**src/rtl/gf_mul_pkg.sv**
```systemverilog
// Shared types and sizing helpers for the digit-serial GF(2^m) multipliers.
package gf_mul_pkg;

    // Controller states of the serial multiplier.
    typedef enum logic [1:0] {
        ST_IDLE = 2'd0,
        ST_RUN  = 2'd1,
        ST_DONE = 2'd2
    } state_e;

    // Default field: B-163 / sect163 degree, eight multiplier bits per clock.
    localparam int DEF_DATA_WIDTH = 163;
    localparam int DEF_DIGITAL    = 8;

    // f(x) without its x^163 term for B-163: x^7 + x^6 + x^3 + 1.
    localparam logic [DEF_DATA_WIDTH-1:0] B163_G = 163'hC9;

    // Number of digit steps needed to consume the whole multiplier.
    function automatic int num_digits(input int data_width, input int digital);
        return (data_width + digital - 1) / digital;
    endfunction

    // Counter width able to hold the values 0..n.
    function automatic int cnt_width(input int n);
        return (n < 1) ? 1 : $clog2(n + 1);
    endfunction

endpackage

```
**src/rtl/gf_lsd_step.sv**
```systemverilog
// One LSB-first digit step: for each multiplier bit (lowest first) conditionally
// add the running multiplicand into the accumulator, then multiply the
// multiplicand by x and reduce modulo f(x) = x^m + g(x).
module gf_lsd_step #(
    parameter int DATA_WIDTH = 163,
    parameter int DIGITAL    = 8
) (
    input  logic [DIGITAL-1:0]    b_digit,
    input  logic [DATA_WIDTH-1:0] a_in,
    input  logic [DATA_WIDTH-1:0] g,
    input  logic [DATA_WIDTH-1:0] acc_in,
    output logic [DATA_WIDTH-1:0] acc_out,
    output logic [DATA_WIDTH-1:0] a_out
);

    localparam logic [DATA_WIDTH-1:0] ZERO = {DATA_WIDTH{1'b0}};

    for (genvar i = 0; i < DIGITAL; i++) begin : g_bit
        logic [DATA_WIDTH-1:0] acc_i_s;
        logic [DATA_WIDTH-1:0] a_i_s;
        logic [DATA_WIDTH-1:0] acc_o_s;
        logic [DATA_WIDTH-1:0] a_o_s;

        if (i == 0) begin : g_first
            assign acc_i_s = acc_in;
            assign a_i_s   = a_in;
        end else begin : g_next
            assign acc_i_s = g_bit[i-1].acc_o_s;
            assign a_i_s   = g_bit[i-1].a_o_s;
        end

        assign acc_o_s = acc_i_s ^ (b_digit[i] ? a_i_s : ZERO);
        // x * a: shift left, fold the overflowing x^m term back in as g.
        assign a_o_s   = {a_i_s[DATA_WIDTH-2:0], 1'b0} ^ (a_i_s[DATA_WIDTH-1] ? g : ZERO);
    end

    assign acc_out = g_bit[DIGITAL-1].acc_o_s;
    assign a_out   = g_bit[DIGITAL-1].a_o_s;

endmodule

```
**src/rtl/gf_mul_lsd_serial.sv**
```systemverilog
// Digit-serial GF(2^m) polynomial-basis multiplier, multiplier scanned
// least-significant digit first, DIGITAL bits per clock, with a
// start/ready/done handshake. The product is held on c until the next
// accepted operation completes.
module gf_mul_lsd_serial
    import gf_mul_pkg::*;
#(
    parameter int DATA_WIDTH = DEF_DATA_WIDTH,
    parameter int DIGITAL    = DEF_DIGITAL
) (
    input  logic                  clk,
    input  logic                  rst,
    input  logic                  start,
    input  logic [DATA_WIDTH-1:0] a,
    input  logic [DATA_WIDTH-1:0] b,
    input  logic [DATA_WIDTH-1:0] g,
    output logic                  ready,
    output logic                  busy,
    output logic                  done,
    output logic [DATA_WIDTH-1:0] c
);

    localparam int N  = num_digits(DATA_WIDTH, DIGITAL);
    localparam int CW = cnt_width(N);
    // Multiplier register is padded to a whole number of digits.
    localparam int NB = N * DIGITAL;

    localparam logic [CW-1:0]         CNT_LAST = CW'(N - 1);
    localparam logic [CW-1:0]         CNT_ONE  = CW'(1);
    localparam logic [DATA_WIDTH-1:0] ZERO_W   = {DATA_WIDTH{1'b0}};
    localparam logic [NB-1:0]         ZERO_B   = {NB{1'b0}};

    state_e                state_r;
    state_e                state_next_s;
    logic [CW-1:0]         cnt_r;
    logic [DATA_WIDTH-1:0] a_r;
    logic [NB-1:0]         b_r;
    logic [NB-1:0]         b_pad_s;
    logic [DATA_WIDTH-1:0] acc_r;
    logic [DATA_WIDTH-1:0] acc_next_s;
    logic [DATA_WIDTH-1:0] a_next_s;
    logic [DATA_WIDTH-1:0] c_r;
    logic                  busy_r;
    logic                  done_r;
    logic                  load_s;
    logic                  step_s;
    logic                  finish_s;

    gf_lsd_step #(
        .DATA_WIDTH (DATA_WIDTH),
        .DIGITAL    (DIGITAL)
    ) u_step (
        .b_digit (b_r[DIGITAL-1:0]),
        .a_in    (a_r),
        .g       (g),
        .acc_in  (acc_r),
        .acc_out (acc_next_s),
        .a_out   (a_next_s)
    );

    // Zero-extend the incoming multiplier to the padded digit length.
    always_comb begin
        b_pad_s                  = ZERO_B;
        b_pad_s[DATA_WIDTH-1:0]  = b;
    end

    // Next-state and datapath control decode.
    always_comb begin
        state_next_s = state_r;
        load_s       = 1'b0;
        step_s       = 1'b0;
        finish_s     = 1'b0;
        case (state_r)
            ST_IDLE: begin
                if (start) begin
                    state_next_s = ST_RUN;
                    load_s       = 1'b1;
                end else begin
                    state_next_s = ST_IDLE;
                end
            end
            ST_RUN: begin
                step_s = 1'b1;
                if (cnt_r == CNT_LAST) begin
                    state_next_s = ST_DONE;
                    finish_s     = 1'b1;
                end else begin
                    state_next_s = ST_RUN;
                end
            end
            ST_DONE: begin
                // Back-to-back start is taken straight from DONE.
                if (start) begin
                    state_next_s = ST_RUN;
                    load_s       = 1'b1;
                end else begin
                    state_next_s = ST_IDLE;
                end
            end
            default: begin
                state_next_s = ST_IDLE;
            end
        endcase
    end

    // State register plus registered busy/done flags derived from next state.
    always_ff @(posedge clk or posedge rst) begin
        if (rst) begin
            state_r <= ST_IDLE;
            busy_r  <= 1'b0;
            done_r  <= 1'b0;
        end else begin
            state_r <= state_next_s;
            busy_r  <= (state_next_s == ST_RUN);
            done_r  <= finish_s;
        end
    end

    // Operand latch on accepted start, otherwise one digit step per RUN cycle.
    always_ff @(posedge clk or posedge rst) begin
        if (rst) begin
            a_r   <= ZERO_W;
            b_r   <= ZERO_B;
            acc_r <= ZERO_W;
            cnt_r <= {CW{1'b0}};
        end else if (load_s) begin
            a_r   <= a;
            b_r   <= b_pad_s;
            acc_r <= ZERO_W;
            cnt_r <= {CW{1'b0}};
        end else if (step_s) begin
            a_r   <= a_next_s;
            b_r   <= b_r >> DIGITAL;
            acc_r <= acc_next_s;
            cnt_r <= cnt_r + CNT_ONE;
        end
    end

    // Result register: written only when the last digit step completes.
    always_ff @(posedge clk or posedge rst) begin
        if (rst) begin
            c_r <= ZERO_W;
        end else if (finish_s) begin
            c_r <= acc_next_s;
        end
    end

    assign c     = c_r;
    assign busy  = busy_r;
    assign done  = done_r;
    assign ready = ~busy_r;

endmodule

```
**config.mk**
```make
export PLATFORM = ihp-sg13g2
export DESIGN_NAME = gf_mul_lsd_serial
export DESIGN_NICKNAME = d
export VERILOG_FILES = /design/src/rtl/gf_mul_pkg.sv /design/src/rtl/gf_lsd_step.sv /design/src/rtl/gf_mul_lsd_serial.sv
export SDC_FILE = /design/constraint.sdc
export NUM_CORES = 2
export LEC_CHECK = 0
export BUFFER_PORTS_ARGS = -buffer_cell sg13g2_buf_1
export CAP_MARGIN = 10
export CORE_UTILIZATION = 46
export DETAILED_ROUTE_END_ITERATION = 16
export PLACE_DENSITY = 0.62
export SLEW_MARGIN = 20
export SYNTH_ARGS = -nofsm -noshare
export SYNTH_HDL_FRONTEND = slang
export SYNTH_SLANG_ARGS = --single-unit
```
**constraint.sdc**
```tcl
create_clock -name clk -period 17.6 [get_ports clk]
set_input_delay 2.64 -clock clk [delete_from_list [all_inputs] [get_ports clk]]
set_output_delay 2.64 -clock clk [all_outputs]
set_load 0.05 [all_outputs]
```
==> summary.txt <==
Run status
  • Outcome: complete, but fails checks
  • Failing checks: max-fanout violations

Clock tree
  • Clock slew seen by the registers of the worst setup and hold paths: 0.03 ns
  • CTS Buf Count: 100
  • Worst skew pair latency: 0.40 ns
  • H-tree levels: 4
  • Setup Fix Bufs, Post-CTS: 0
  • TritonCTS clock tree: done
  • Clock Path Buffers: 3
  • Sink count of the clock tree: 659
  • Root buf cell: buf_16
  • Post-CTS Hold Fix Bufs: 0
  • Post-cts resize count: 0

Place
  • DPL Wire Length: 256000 microns
  • Quantity of I/O buffers inserted on ports: around 660
  • Dpl ws: around 9.6 ns
  • Placer Congestion: slightly below 0.6

Yosys
  • Synth area leaders: xnor2_1, dfrbpq_1, nand2_1
  • Top-area cell type share of the netlist area: 27.3%
  • Ys Warns: 1
  • Yosys reg bits: roughly 660
  • Area leader, netlist: xnor2_1
  • Seq/Total Area, Yosys: between 20% and 30%
  • Main synth FF type: dfrbpq_1
  • Mapped Area: 120000 sq um
  • Syn_nets: between 9000 and 10000
  • Number of distinct library cells after synthesis: 37
  • Post-Synthesis Mean Instance Area: 13.6 sq um
  • Cells after Synth: 8779

Worst setup path
  • Worst EP required: 17.84 ns
  • CP Launch Point: g[162]
  • Crit path max fanout: 8
  • Critical-path cell with the highest stage delay: xnor2_1
  • CP most frequent cell: buf_1
  • Startpoint Class: input pin
  • Flop2flop setup slack: between 10 and 15 ns
  • Critical path class: input pin to register
  • CP arrival: about 7.9 ns
  • CP Capture Type: register
  • CP max stage delay: about 0.39 ns
  • Worst r2r src: a_r[161]$_DFFE_PP0P_

STA
  • Highest clock rate: about 130 MHz
  • Hold Vio Cnt, Final: 0
  • Setup TNS: 0 ns
  • Worst setup margin: around 9.9 ns
  • Slew at the pin closest to its max-slew limit: about 0.66 ns
  • Max-fanout violation count: 1
  • Relative slew slack: about three quarters
  • Final min period: 7.70 ns
  • RSZ-0062 raised after global routing: no
  • Hold slack final: 0.277 ns
  • Fin. max-slew vios: 0
  • Final Cycle Share: around 44%
  • Clock Skews: between 0.04 and 0.05 ns
  • # setup viols final: 0

Layout
  • Layout cell share with drive strength beyond 1: under 10%
  • # diodes: 0
  • Fin util: between 40 and 50%
  • Area Overhead vs Synth: 5.66%
  • Final #Nets: 10200

Floorplan
  • Die W: ~540 microns
  • Die Y: roughly 540 microns
  • Initial core utilization: 46.4%
  • Die area: slightly below 300000 sq um
  • Site Rows: around 130
  • Core area: 258000 sq um
  • Tapcells: 0
  • I/O pin count: approximately 660

Routing
  • DRT Wirelength: about 310000 microns
  • Drt drc: 0
  • Post-route ant nets: 0
  • DR vias/cell: a little over 6
  • Post-DR wirelength/cell: 31.5 microns
  • DR vias: roughly 59000
  • DRT iter0 DRCs: ~3500
  • Drt pass-1 iters: 5

Flow run
  • Max cap viols: 0

GRT
  • Global-route wire length before repair: 456000 microns
  • Remaining Overflow, GRT: 0
  • Initial antenna violation count: 3
  • Largest net degree at the start of global routing: 17
  • Vias in the first global route: ~61000
  • Tot GR Track Use: about an eighth

Min path
  • HP Class: register to register
  • Hold wc startpoint: c[65]$_DFFE_PP0P_
-- worst paths after layout --
check	end	cells after the start
max	a_r[57]$_DFFE_PP0P_	26
min	c[65]$_DFFE_PP0P_	2
max reg2reg	a_r[57]$_DFFE_PP0P_	24
min reg2reg	c[65]$_DFFE_PP0P_	2
max in group asynchronous	c[103]$_DFFE_PP0P_	11
min in group asynchronous	b_r[157]$_DFFE_PP0P_	2
-- per-stage QoR --
stage / cells / instance area, sq um
floorplan: 8779 / 120000
global placement: 9569 / 121000
detailed placement: 9569 / 121000
CTS: 9683 / 126000
global route: 9683 / 126000
finish: 9683 / 126000
-- layout make-up --
type                       instances  area [sq um]
multi-input combinational       7164         76300
fill                           15600        132000
clock buffer                     114          5170
sequential                       659         32300
timing repair buffer            1721         12500
inverter                          25           143
-- cell usage after synthesis, types with 23 or more instances --
cell type	instances
xnor2_1	2245
a21oi_1	330
nor2_2	35
and3_1	161
inv_1	23
o21ai_1	664
dfrbpq_1	659
a22oi_1	332
buf_1	521
nand2_1	2503
buf_16	24
nand2_2	132
buf_4	201
buf_8	98
nor2_1	116
nand3_1	179
xor2_1	366
buf_2	87
-- state kept, by name, summed over array words and instances, names as in the netlist --
name	cells
acc_r	163
cnt_r	5
c	163
state_r	1
done	1
a_r	163
b_r	163
-- kinds of logic after synthesis --
group / Yosys count / synth area share, %
and+or+nand+nor: 3192 / 21.1
DFF: 659 / 27.0
xor gates and xnor gates: 2611 / 31.7
AOI/OAI and AO/OA: 1343 / 10.8
buffers and inverters: 956 / 9.23
muxes: 18 / 0.273
-- placed cells by master, fill, tap and decap left out, drive strengths merged, types with 7 or more instances in the layout --
master,Yosys,routed
a21oi,335,335
a22oi,332,332
and2,13,13
and3,162,162
buf,931,1835
dfrbpq,659,659
inv,25,25
mux2,18,18
nand2,2635,2635
nand2b,11,11
nand3,179,179
nand4,7,7
nor2,151,151
nor3,13,13
o21ai,664,664
xnor2,2245,2245
xor2,366,366
-- routing by layer --
layer / GRT usage [%] / wire length, microns
Metal5: 0.0377 / 481
Metal4: 0.198 / 10700
Metal3: 23.4 / 151000
Metal2: 28.6 / 143000
-- worst max-delay path, delay by kind of cell --
family	cells	cell delay, ns
xor+xnor	5	1.33
simple gates	3	0.36
compound gates	4	0.60
buf+inv	14	3.02
Power is left out: the tool's default activity adds up to more than one toggle a clock period on the data nets, which glitch-free logic cannot reach.
